==> src/rtl/fft_stage_ctrl.sv <==
// -----------------------------------------------------------------------------
// fft_stage_ctrl
//
// Sequences the radix-2 stages of one FFT transform. Each stage is launched
// with a single-cycle start pulse to the coefficient mapper. The controller
// then waits for the mapper's map_done pulse. A stage that takes too long
// latches a sticky error, which only reset clears.
//
// Ports
//   clk        in   rising-edge clock
//   reset      in   synchronous, active-high reset
//   fft_start  in   transform request (only looked at while idle)
//   map_done   in   end-of-stage pulse from the coefficient mapper
//   start      out  one-cycle stage-start pulse to the mapper
//   stage      out  index of the stage being issued / waited on
//   busy       out  high in every state except IDLE
//   fft_done   out  one-cycle pulse after the final stage completes
//   error      out  sticky stage timeout flag
//   wait_cnt   out  cycles spent waiting on the current stage (saturates at 63)
//
// All outputs come straight from flops. The pulse and flag outputs are
// registered from the next-state value, so they line up with the state
// they describe.
// -----------------------------------------------------------------------------
module fft_stage_ctrl #(
    parameter int N_STAGES = 4,
    parameter int TIMEOUT  = 32
) (
    input  logic       clk,
    input  logic       reset,
    input  logic       fft_start,
    input  logic       map_done,
    output logic       start,
    output logic [1:0] stage,
    output logic       busy,
    output logic       fft_done,
    output logic       error,
    output logic [5:0] wait_cnt
);

    typedef enum logic [2:0] {
        S_IDLE  = 3'd0,
        S_ISSUE = 3'd1,
        S_WAIT  = 3'd2,
        S_DONE  = 3'd3,
        S_ERR   = 3'd4
    } state_t;

    localparam logic [1:0] LAST_STAGE   = 2'(N_STAGES - 1);
    localparam logic [5:0] TIMEOUT_LAST = 6'(TIMEOUT - 1);
    localparam logic [5:0] WAIT_MAX     = 6'd63;

    state_t     state_q, state_d;
    logic [1:0] stage_q, stage_d;
    logic [5:0] wait_cnt_q, wait_cnt_d;
    logic [5:0] wait_cnt_inc;
    logic       start_q, busy_q, fft_done_q, error_q;

    assign wait_cnt_inc = (wait_cnt_q == WAIT_MAX) ? WAIT_MAX : wait_cnt_q + 6'd1;

    // Next-state logic
    always_comb begin
        state_d    = state_q;
        stage_d    = stage_q;
        wait_cnt_d = wait_cnt_q;

        case (state_q)
            S_IDLE: begin
                if (fft_start) begin
                    state_d    = S_ISSUE;
                    stage_d    = 2'd0;
                    wait_cnt_d = 6'd0;
                end
            end

            S_ISSUE: begin
                state_d    = S_WAIT;
                wait_cnt_d = 6'd0;
            end

            S_WAIT: begin
                wait_cnt_d = wait_cnt_inc;
                // map_done wins over a timeout landing in the same cycle.
                if (map_done) begin
                    if (stage_q == LAST_STAGE) begin
                        state_d = S_DONE;
                    end else begin
                        state_d    = S_ISSUE;
                        stage_d    = stage_q + 2'd1;
                        // The count belongs to the stage just finished.
                        // Restart it for the stage about to be issued.
                        wait_cnt_d = 6'd0;
                    end
                end else if (wait_cnt_q == TIMEOUT_LAST) begin
                    state_d = S_ERR;
                end
            end

            S_DONE: begin
                state_d = S_IDLE;
            end

            S_ERR: begin
                state_d = S_ERR;
            end

            default: begin
                state_d = S_IDLE;
            end
        endcase
    end

    // State and registered outputs
    always_ff @(posedge clk) begin
        if (reset) begin
            state_q    <= S_IDLE;
            stage_q    <= 2'd0;
            wait_cnt_q <= 6'd0;
            start_q    <= 1'b0;
            busy_q     <= 1'b0;
            fft_done_q <= 1'b0;
            error_q    <= 1'b0;
        end else begin
            state_q    <= state_d;
            stage_q    <= stage_d;
            wait_cnt_q <= wait_cnt_d;
            start_q    <= (state_d == S_ISSUE);
            busy_q     <= (state_d != S_IDLE);
            fft_done_q <= (state_d == S_DONE);
            error_q    <= (state_d == S_ERR);
        end
    end

    assign start    = start_q;
    assign stage    = stage_q;
    assign busy     = busy_q;
    assign fft_done = fft_done_q;
    assign error    = error_q;
    assign wait_cnt = wait_cnt_q;

endmodule

==> config.mk <==
export PLATFORM = asap7
export DESIGN_NAME = fft_stage_ctrl
export DESIGN_NICKNAME = d
export VERILOG_FILES = /design/src/rtl/fft_stage_ctrl.sv
export SDC_FILE = /design/constraint.sdc
export NUM_CORES = 1
export LEC_CHECK = 0
export BUFFER_PORTS_ARGS = -buffer_cell BUFx2_ASAP7_75t_R
export CORE_UTILIZATION = 54
export CORNER = TC
export CTS_CLUSTER_DIAMETER = 50
export DETAILED_ROUTE_END_ITERATION = 10
export HOLD_SLACK_MARGIN = 2.0
export PLACE_DENSITY = 0.85
export RECOVER_POWER = 25
export SYNTH_ARGS = -nofsm -noshare
export SYNTH_HDL_FRONTEND = slang
export SYNTH_SLANG_ARGS = --single-unit
==> constraint.sdc <==
# times in ps, capacitances in fF
create_clock -name clk -period 340 [get_ports clk]
set_input_delay 17 -clock clk [delete_from_list [all_inputs] [get_ports clk]]
set_output_delay 17 -clock clk [all_outputs]
set_load 1 [all_outputs]
Word-level counts from Yosys, hierarchy flattened --
Index checks and enable logic that the tools add are counted.
Word-level totals: flip-flop bits (word level) 15, input bits 4
Operators by class: mux-type cells 14, add/subtract/negate cells 2, reductions and logical operators 6, equality and inequality tests 12
Operators by type and width (count):
- 6-bit two-way mux | 4
- 6-bit case mux with 3 select lines | 1
- 3-bit case mux with 4 select lines | 1
- 3-bit two-way mux | 3
- 2-bit two-way mux | 4
- 6-bit by 1-bit adder with 6-bit output (second input constant) | 1
- 3-bit by 1-bit equality test with 1-bit output (second input constant) | 2
- 3-bit by 2-bit equality test with 1-bit output (second input constant) | 2
- 3-bit equality test (second input constant) | 2
- 6-bit by 5-bit equality test with 1-bit output (second input constant) | 1
- 6-bit equality test (second input constant) | 1
- 2-bit inequality test (second input constant) | 3
- 3-bit nonzero test | 2
- 2-bit case mux with 2 select lines | 1
- 4-bit AND reduction | 1
- 3-bit zero test | 1
- 2-bit by 1-bit adder with 2-bit output (second input constant) | 1
- 2-bit equality test (second input constant) | 1
- 2-bit AND reduction | 1
- 2-bit nonzero test | 1

Depth between registers and ports, before layout --
Gate-level depths: netlist (run 1).
word-level depth 5, gate-level depth with buffers 6, gate-level depth less buffers 5

Worst setup path before layout (run 1) --
No wires, ideal clock.
path kind reg2reg, start register wait_cnt_q[1] (netlist: wait_cnt[1]), end register busy_q (netlist: busy), required time 319.6 ps, cell stages (with the launch flop) 6, path slack 89.3 ps, arrival time 230.3 ps, cell sequence DFFHQNx1 > OR5x1 > OR5x1 > AO21x1 > AND3x2 > NOR2x2
Between the ends: cells in the longest elaborated chain, start to end 5
RTL lines:
- from (decl) | RTL line 55 | logic [5:0] wait_cnt_q, wait_cnt_d;
- from (signal assigned) | RTL line 126 | wait_cnt_q <= wait_cnt_d;
- 6-bit by 5-bit equality test with 1-bit output | RTL line 94 | end else if (wait_cnt_q == TIMEOUT_LAST) begin
- 3-bit two-way mux | RTL line 94
- 3-bit two-way mux | RTL line 84 | if (map_done) begin
- 3-bit case mux with 4 select lines | RTL line 67 | case (state_q)
- 3-bit nonzero test | RTL line 128 | busy_q <= (state_d != S_IDLE);
- to (signal assigned) | RTL line 128
- to (decl) | RTL line 57 | logic start_q, busy_q, fft_done_q, error_q;
No other way between the ends. A chain may end at the register's enable or synchronous reset.

Final worst setup path (run 1) --
Same ends and word-level chain as after synthesis.

==> results of run 1 <==
## layout make-up
type	count	area, µm²
well taps	32	0.933
repair buffers	15	1.09
flip-flops and latches	14	4.08
inverters	18	0.787
multi-input cells	61	6.30
clock buffers	3	0.219
fillers	126	6.18
## critical path, delay by kind of cell (launching register included)
family / cells / cell delay, ps
flip-flops: 1 / 72
AO/OA/AOI/OAI: 1 / 26
AND/OR/NAND/NOR: 4 / 147
## worst paths after layout
path	start	endpoint	slack [ps]	cells past startpoint
setup reg to reg	wait_cnt[1]	busy	82	5
hold reg to reg	stage[1]	stage[1]	81	2
setup / recovery	wait_cnt[1]	busy	82	5
hold / removal	reset	stage[1]	7	2
## flip-flops by register name, indices dropped and copies added (netlist names)
register and count:
fft_done 1, busy 1, stage 2, wait_cnt 6
start 1, state_q 2, error 1
## cells in the final DEF (no fill, tap or decap), types with 2 or more instances in the layout
| cell | Yosys | final |
|---|---|---|
| INVx1 | 18 | 18 |
| BUFx2 | 2 | 18 |
| DFFHQNx1 | 14 | 14 |
| OA21x2 | 12 | 12 |
| NOR2x1 | 9 | 9 |
| OR5x1 | 6 | 6 |
| AO21x1 | 6 | 6 |
| NAND2x1 | 5 | 5 |
| OR3x1 | 5 | 5 |
| AND2x2 | 3 | 3 |
| OAI21x1 | 2 | 2 |
| OA211x2 | 2 | 2 |
| OR2x2 | 2 | 2 |
## logic make-up (layout without fill, tap and decap cells)
kind of cell,count (synthesis),after routing,share of synthesized area
simple gates,34,34,0.293
compound gates,27,27,0.264
buf+inv,20,36,0.0825
flops,14,14,0.361
## metal layers
| metal | share of wire | vias to the layer above | global-route usage | wire, µm |
|---|---|---|---|---|
| M1 | - | 358 | - | - |
| M2 | 0.38 | 442 | 0.120 | 68 |
| M3 | 0.47 | 44 | 0.105 | 84 |
| M4 | 0.11 | 10 | 0.0287 | 19 |
| M5 | 0.039 | 0 | 0.0223 | 7 |
| M6 | 0 | 0 | 0 | 0 |
| M7 | 0 | - | 0 | 0 |
## power by group
part           total (µW)  internal (µW)  switching (µW)
registers            52.2           50.5            1.76
clock network        22.8           9.14            13.7
logic                15.6           7.32            8.25
total                90.6           66.9            23.7
## stage by stage
| stage | cell area, µm² | cells |
|---|---|---|
| finish | 13.4 | 143 |
| global route | 13.4 | 143 |
| CTS | 13.4 | 143 |
| detailed placement | 13.2 | 140 |
| global placement | 13.2 | 140 |
| floorplan | 11.3 | 95 |
==> impl_metrics.py, run 1 <==
metrics = {
    "final_layout": {
        "utilization": 0.685,
        "finish.net_count": 117,
        "area_delta_synth_final_pct": 18.6,
        "diodes": 0,
        "drive_gt1_frac": 0.360,
    },
    "grt": {
        "grt_pass1_vias": 806,
        "grt_pass1_wl_um": 316,
        "grt_usage": 0.0562,
        "overflow": 0,
        "grt_max_degree": 14,
    },
    "setup_path": {
        "cp.arrival_ps": 287,
        "end_kind": "flop",
        "cp_max_fo": 6,
        "critPathRequiredTime_ps": 369,
        "worst_path_largest_cell_delay_ps": 72,
        "crit_chain": "OR5x1 -> OR5x1 -> AO21x1 -> AND3x2 -> NOR2x2",
        "startpoint_type": "flop",
        "cpMaxStageDelayCell": "DFFHQNx1",
        "path_class": "reg2reg",
        "cp_common_cell": "OR5x1",
    },
    "synth": {
        "syn_inst": 95,
        "ys_types": 22,
        "synth-async-reset-ratio": 0,
        "syn_nets": 99,
        "yosys_register_bits": 14,
        "synth_area_leader_cell": "DFFHQNx1",
        "synthFlopType": "DFFHQNx1",
        "ys_top_cells_by_area": "DFFHQNx1 36%, OA21x2 11%, INVx1 7.0%, NOR2x1 7.0%, OR5x1 6.2%",
        "syn_area_um2": 11.3,
        "yosys_warnings": 1,
        "synth_common_cells": "18 x INVx1, 14 x DFFHQNx1, 12 x OA21x2",
        "synth_top_area_frac": 0.361,
        "yosysMostFrequentCell": "INVx1",
        "syn_avg_cell_area_um2": 0.119,
        "seq_area_frac_synth": 0.361,
    },
    "clocking": {
        "cts_hold_buf": 0,
        "clkSinkCount": 14,
        "root_buffer": "BUFx2",
        "cts_resized": 0,
        "htree_levels": 1,
        "clkLatencyLatePin_ps": 41,
        "cts_tree": "done",
        "cts_max_path_buffers": 2,
        "post-cts-setup-buffer-count": 0,
        "clk_pin_slew_ps": 22,
        "cts_made_buffers": 3,
    },
    "sta": {
        "fin_ws_ps": 82.0,
        "fmaxAchievable_mhz": 3880,
        "post-route-period-util": 0.759,
        "finalCriticalPeriod_ps": 258,
        "finClkSkew_ps": 2.63,
        "rsz0062_at_grt": "no",
        "worst_pin_slew_ps": 98.9,
        "slew-limit-headroom": 0.691,
        "hold_viol_final": 0,
        "final.setup.tns_ps": 0,
        "slew_viol_final": 0,
        "setup_viol": 0,
        "hold_slack_ps": 7.28,
    },
    "die": {
        "initial_core_util": 0.577,
        "io_pins": 16,
        "die_h_um": 6.58,
        "dieArea_um2": 43.3,
        "dieWidth_um": 6.58,
        "core_area_um2": 19.6,
        "rows": 16,
    },
    "detailed_routing": {
        "vias_per_cell": 5.97,
        "drt-initial-drc-count": 5,
        "first_pass_iters": 2,
        "vias": 854,
        "drc": 0,
        "drt-total-wl_um": 179,
        "routedWlPerCell_um": 1.25,
        "postRouteAntennaNets": 0,
    },
    "placed_design": {
        "pre_cts_slack_ps": 81.4,
        "gp_congestion": 0.485,
        "io_buffers": 15,
        "dp_hpwl_um": 146,
    },
    "pwr": {
        "vdd_drop_max_uv": 2020,
        "leakage_uw": 0.0116,
        "powerDensity_nw_per_um2": 6760,
        "finalPower_uw": 90.6,
    },
    "hold_path": {
        "hold_path_class": "in2reg",
    },
    "outcome": {
        "status": "finished clean",
    },
    "flow_run": {
        "maxCapViolations": 0,
    },
}
Power figures use the tool's default switching activity.
==> inputs of run 2 (changes only) <==
Clock period 340 ps to 270 ps, I/O delays scaled along.
==> impl_metrics.py, run 2 (synthesis gave the netlist of run 1 again) <==
metrics = {
    "outcome": {
        "status": "finished clean",
    },
    "setup_path": {
        "reg2reg_to": "wait_cnt[1]",
        "rrSetupSlack_ps": 28,
        "path_class": "reg2reg",
        "startpoint_type": "flop",
        "cp_max_fo": 12,
        "critPathRequiredTime_ps": 301,
        "r2r_cells": 6,
        "end_kind": "flop",
        "cp.arrival_ps": 273,
        "regToRegStartpoint": "state_q[1]",
    },
    "sta": {
        "setup_viol": 0,
        "fin_ws_ps": 28.3,
        "finalCriticalPeriod_ps": 242,
        "finClkSkew_ps": 2.67,
        "worst_pin_slew_ps": 88.5,
        "slew-limit-headroom": 0.724,
        "final.setup.tns_ps": 0,
        "rsz0062_at_grt": "no",
        "hold_viol_final": 0,
        "post-route-period-util": 0.895,
        "fmaxAchievable_mhz": 4140,
        "slew_viol_final": 0,
    },
    "placed_design": {
        "dp_hpwl_um": 160,
        "io_buffers": 15,
        "pre_cts_slack_ps": 28.9,
        "gp_congestion": 0.492,
    },
    "detailed_routing": {
        "drc": 0,
        "wl_m2_um": 73,
        "routedWlPerCell_um": 1.32,
        "m4_length_um": 18,
        "first_pass_iters": 1,
        "vias": 908,
        "dr_wl_m3_um": 99,
        "vias_per_cell": 5.97,
        "drt-total-wl_um": 201,
        "drt-initial-drc-count": 0,
        "postRouteAntennaNets": 0,
    },
    "clocking": {
        "post-cts-setup-buffer-count": 0,
        "root_buffer": "BUFx2",
        "cts_made_buffers": 3,
        "cts_resized": 0,
        "clkSinkCount": 14,
        "cts_hold_buf": 0,
        "htree_levels": 1,
        "clkLatencyLatePin_ps": 42,
        "clk_pin_slew_ps": 25,
        "cts_tree": "done",
        "cts_max_path_buffers": 2,
    },
    "grt": {
        "grt_usage": 0.0614,
        "grt_pass1_vias": 844,
        "grt_pass1_wl_um": 336,
        "grt_max_degree": 13,
        "overflow": 0,
    },
    "die": {
        "initial_core_util": 0.577,
        "dieWidth_um": 6.58,
        "dieArea_um2": 43.3,
        "die_h_um": 6.58,
        "io_pins": 16,
        "rows": 16,
        "core_area_um2": 19.6,
    },
    "pwr": {
        "vdd_drop_max_uv": 3400,
        "leakage_uw": 0.0131,
        "powerDensity_nw_per_um2": 8750,
    },
    "final_layout": {
        "drive_gt1_frac": 0.408,
        "area_delta_synth_final_pct": 25.5,
        "finish.net_count": 125,
        "largest_reg_flops": 6,
        "final_common_cell": "BUFx2",
        "diodes": 0,
        "layout_common_cells": "20 x BUFx2, 18 x INVx1, 14 x DFFHQNx1",
    },
    "hold_path": {
        "whs_path_depth": 3,
        "timing.hold.worst_endpoint": "wait_cnt[5]",
        "hold_path_class": "in2reg",
        "min_from": "fft_start",
    },
    "flow_run": {
        "maxCapViolations": 0,
    },
}
-- run 2: changes by cell type in the layout (fill, tap and decap cells not counted), sizes merged --
cell	change
BUF	+9
-- run 2: metal layers --
| metal | share of wire | up-vias | GRT usage |
|---|---|---|---|
| M1 | - | 376 | - |
| M3 | 0.49 | 42 | 0.126 |
| M4 | 0.090 | 11 | 0.0277 |
| M7 | 0 | - | 0 |
| M6 | 0 | 0 | 0 |
| M5 | 0.045 | 0 | 0.0335 |
| M2 | 0.36 | 479 | 0.113 |
-- run 2: layout make-up --
class,count,area (µm²)
Fill cell,117,5.39
Tap cell,32,0.933
Clock buffer,4,0.335
Inverter,18,0.787
Timing Repair Buffer,23,1.76
Multi-Input combinational cell,61,6.30
Sequential cell,14,4.08
-- run 2: worst max path at each step --
stage                startpoint          end  slack [ps]
floorplan           wait_cnt[1]         busy          19
global placement          error     fft_done          32
detailed placement   state_q[1]     fft_done          29
CTS                 wait_cnt[3]         busy          29
global route         state_q[1]  wait_cnt[1]          19
finish               state_q[1]  wait_cnt[1]          28
-- run 2: power breakdown --
part	switching [µW]	leakage [µW]	internal, µW
registers	1.68	0.00309	63.4
logic	11.4	0.00966	10.3
clock network	19.2	0.000341	18.1
total	32.3	0.0131	91.9
-- run 2: stage by stage --
stage               total power (µW)  instances  cell area (µm²)   util  hold WS (ps)
floorplan                       84.2         95             11.3      -          12.2
global placement                88.8        147             13.8  0.705          50.1
detailed placement              89.1        147             13.8  0.705          52.1
CTS                              125        151             14.1  0.722          2.01
global route                     128        152             14.2  0.725          16.9
finish                           124        152             14.2  0.725          19.2
-- run 2: critical path, stage by stage (launching register included) --
cell and delay [ps]:
DFFHQNx1 91, BUFx3 35, NAND2x1 13, OA21x2 32, OA21x2 22, OAI22x1 14, AND2x2 23
==> inputs of run 3 (changes only) <==
Settings changed: CORE_UTILIZATION 54 to 49, PLACE_DENSITY 0.85 to 0.81.
Clock period 270 ps to 220 ps, I/O delays scaled along.
==> impl_metrics.py, run 3 (synthesis gave the netlist of run 1 again) <==
metrics = {
    "pwr": {
        "powerDensity_nw_per_um2": 9510,
        "finalPower_uw": 146,
        "leakage_uw": 0.0156,
        "vdd_drop_max_uv": 3620,
    },
    "placed_design": {
        "placed_cell_area_um2": 14.8,
        "dp.cells": 159,
        "dp_hpwl_um": 188,
        "gp_congestion": 0.482,
        "io_buffers": 15,
    },
    "grt": {
        "grt_max_degree": 12,
        "busiest_layer": "M3",
        "grt_usage": 0.0706,
        "overflow": 0,
        "grtUsagem4": 0.0162,
        "use_m3": 0.153,
        "grt_pass1_vias": 994,
        "use_m2": 0.134,
        "grt_pass1_wl_um": 394,
    },
    "final_layout": {
        "layout_common_cells": "20 x BUFx2, 20 x BUFx3, 18 x INVx1",
        "diodes": 0,
        "nFillCells": 124,
        "largest_reg_flops": 6,
        "seqCellArea_um2": 4.10,
        "fin_area_um2": 15.4,
        "area_delta_synth_final_pct": 36.1,
        "drive_gt1_frac": 0.481,
        "multi_input_area_um2": 6.31,
        "final_cells": 167,
        "finish.net_count": 139,
    },
    "die": {
        "dieWidth_um": 6.81,
        "core_area_um2": 21.8,
        "initial_core_util": 0.519,
        "rows": 17,
        "io_pins": 16,
        "die_h_um": 6.81,
        "dieArea_um2": 46.3,
    },
    "detailed_routing": {
        "vias_per_cell": 5.87,
        "routedWlPerCell_um": 1.42,
        "drt-initial-drc-count": 21,
        "drc": 0,
        "drt-total-wl_um": 237,
        "first_pass_iters": 2,
        "vias": 980,
        "postRouteAntennaNets": 0,
    },
    "sta": {
        "hold_viol_final": 0,
        "final.setup.tns_ps": -27.8,
        "slew_viol_final": 0,
        "post-route-period-util": 1.04,
        "rsz0062_at_grt": "yes",
        "slew-limit-headroom": 0.816,
        "worst_pin_slew_ps": 59.0,
        "finalCriticalPeriod_ps": 228,
        "setup_viol": 5,
        "fmaxAchievable_mhz": 4390,
        "finClkSkew_ps": 4.26,
        "fin_ws_ps": -7.95,
    },
    "clocking": {
        "clkLatencyLatePin_ps": 42,
        "htree_levels": 1,
        "cts_tree": "done",
        "clkSinkCount": 14,
        "root_buffer": "BUFx2",
        "cts_max_path_buffers": 2,
        "clk_pin_slew_ps": 25,
        "cts_made_buffers": 3,
    },
    "hold_path": {
        "hold_path_class": "in2reg",
        "min_from": "reset",
    },
    "setup_path": {
        "critPathRequiredTime_ps": 256,
        "end_kind": "flop",
        "startpoint_type": "flop",
        "cp_max_fo": 4,
        "path_class": "reg2reg",
        "worst_path_largest_cell_delay_ps": 63,
        "cp.arrival_ps": 264,
        "crit_chain": "OR5x1 -> BUFx3 -> OA31x2 -> AOI211x1 -> OA21x2 -> NOR2x1",
        "crit_start": "wait_cnt[4]",
        "regToRegStartpoint": "wait_cnt[4]",
        "cpMaxStageDelayCell": "OR5x1",
    },
    "outcome": {
        "violations": "setup timing",
        "status": "finished, violations left",
    },
    "flow_run": {
        "maxCapViolations": 0,
    },
}
[run 3: cell types whose count changed in the layout (fill, tap and decap cells not counted)]
cell	before	now
BUFx3	6	20
BUFx4f	1	0
DFFHQNx1	14	13
DFFHQNx2	0	1
OR3x1	5	4
OR3x2	0	1
[run 3: layout make-up]
| type | instances | share of cell area |
|---|---|---|
| Tap cell | 34 | 0.0644 |
| Clock buffer | 3 | 0.0142 |
| Sequential cell | 14 | 0.266 |
| Multi-Input combinational cell | 61 | 0.410 |
| Timing Repair Buffer | 37 | 0.194 |
| Inverter | 18 | 0.0511 |
[run 3: per-stage QoR]
| stage | util | hold WS [ps] | worst slack (ps) |
|---|---|---|---|
| 3_3_place_gp | 0.676 | 48.0 | -14.7 |
| 5_1_grt | 0.706 | 14.4 | -14.0 |
| 4_1_cts | 0.701 | 14.8 | -7.09 |
| 3_5_place_dp | 0.676 | 49.6 | -18.4 |
| 2_1_floorplan | - | 9.68 | -30.6 |
| 6_report | 0.706 | 13.9 | -7.95 |
[run 3: power breakdown]
group / total [µW] / leakage [µW] / switching, µW / internal (µW)
logic: 31.0 / 0.0122 / 15.6 / 15.4
clock network: 35.7 / 0.000205 / 21.6 / 14.1
registers: 79.7 / 0.00314 / 1.61 / 78.1
[run 3: layer usage]
metal | vias up | part of all wire | wire, µm
M1 | 402 | - | -
M2 | 512 | 0.34 | 80
M3 | 57 | 0.52 | 124
M4 | 9 | 0.093 | 22
M5 | 0 | 0.038 | 9
M6 | 0 | 0 | 0
M7 | - | 0 | 0
[run 3: worst max-delay path: cells and delay by family, from the launching register on]
kind	cells	cell delay, ps
simple gates	2	72
compound gates	3	68
flops	1	55
buf+inv	1	27
[run 3: final timing paths]
kind,to,slack [ps],cells after the start
worst max-delay path,stage[0],-8,6
worst min-delay path,state_q[1],14,3
worst max register to register,stage[0],-8,6
worst min register to register,stage[1],90,3
[run 3: timing repair]
action,CTS,global route
gates cloned,0,0
endpoints found under the setup margin,6,6
resized for setup,0,1
hold buffers,2,0
pin swaps,4,4
setup buffers,2,1
endpoints found under the hold margin,1,0
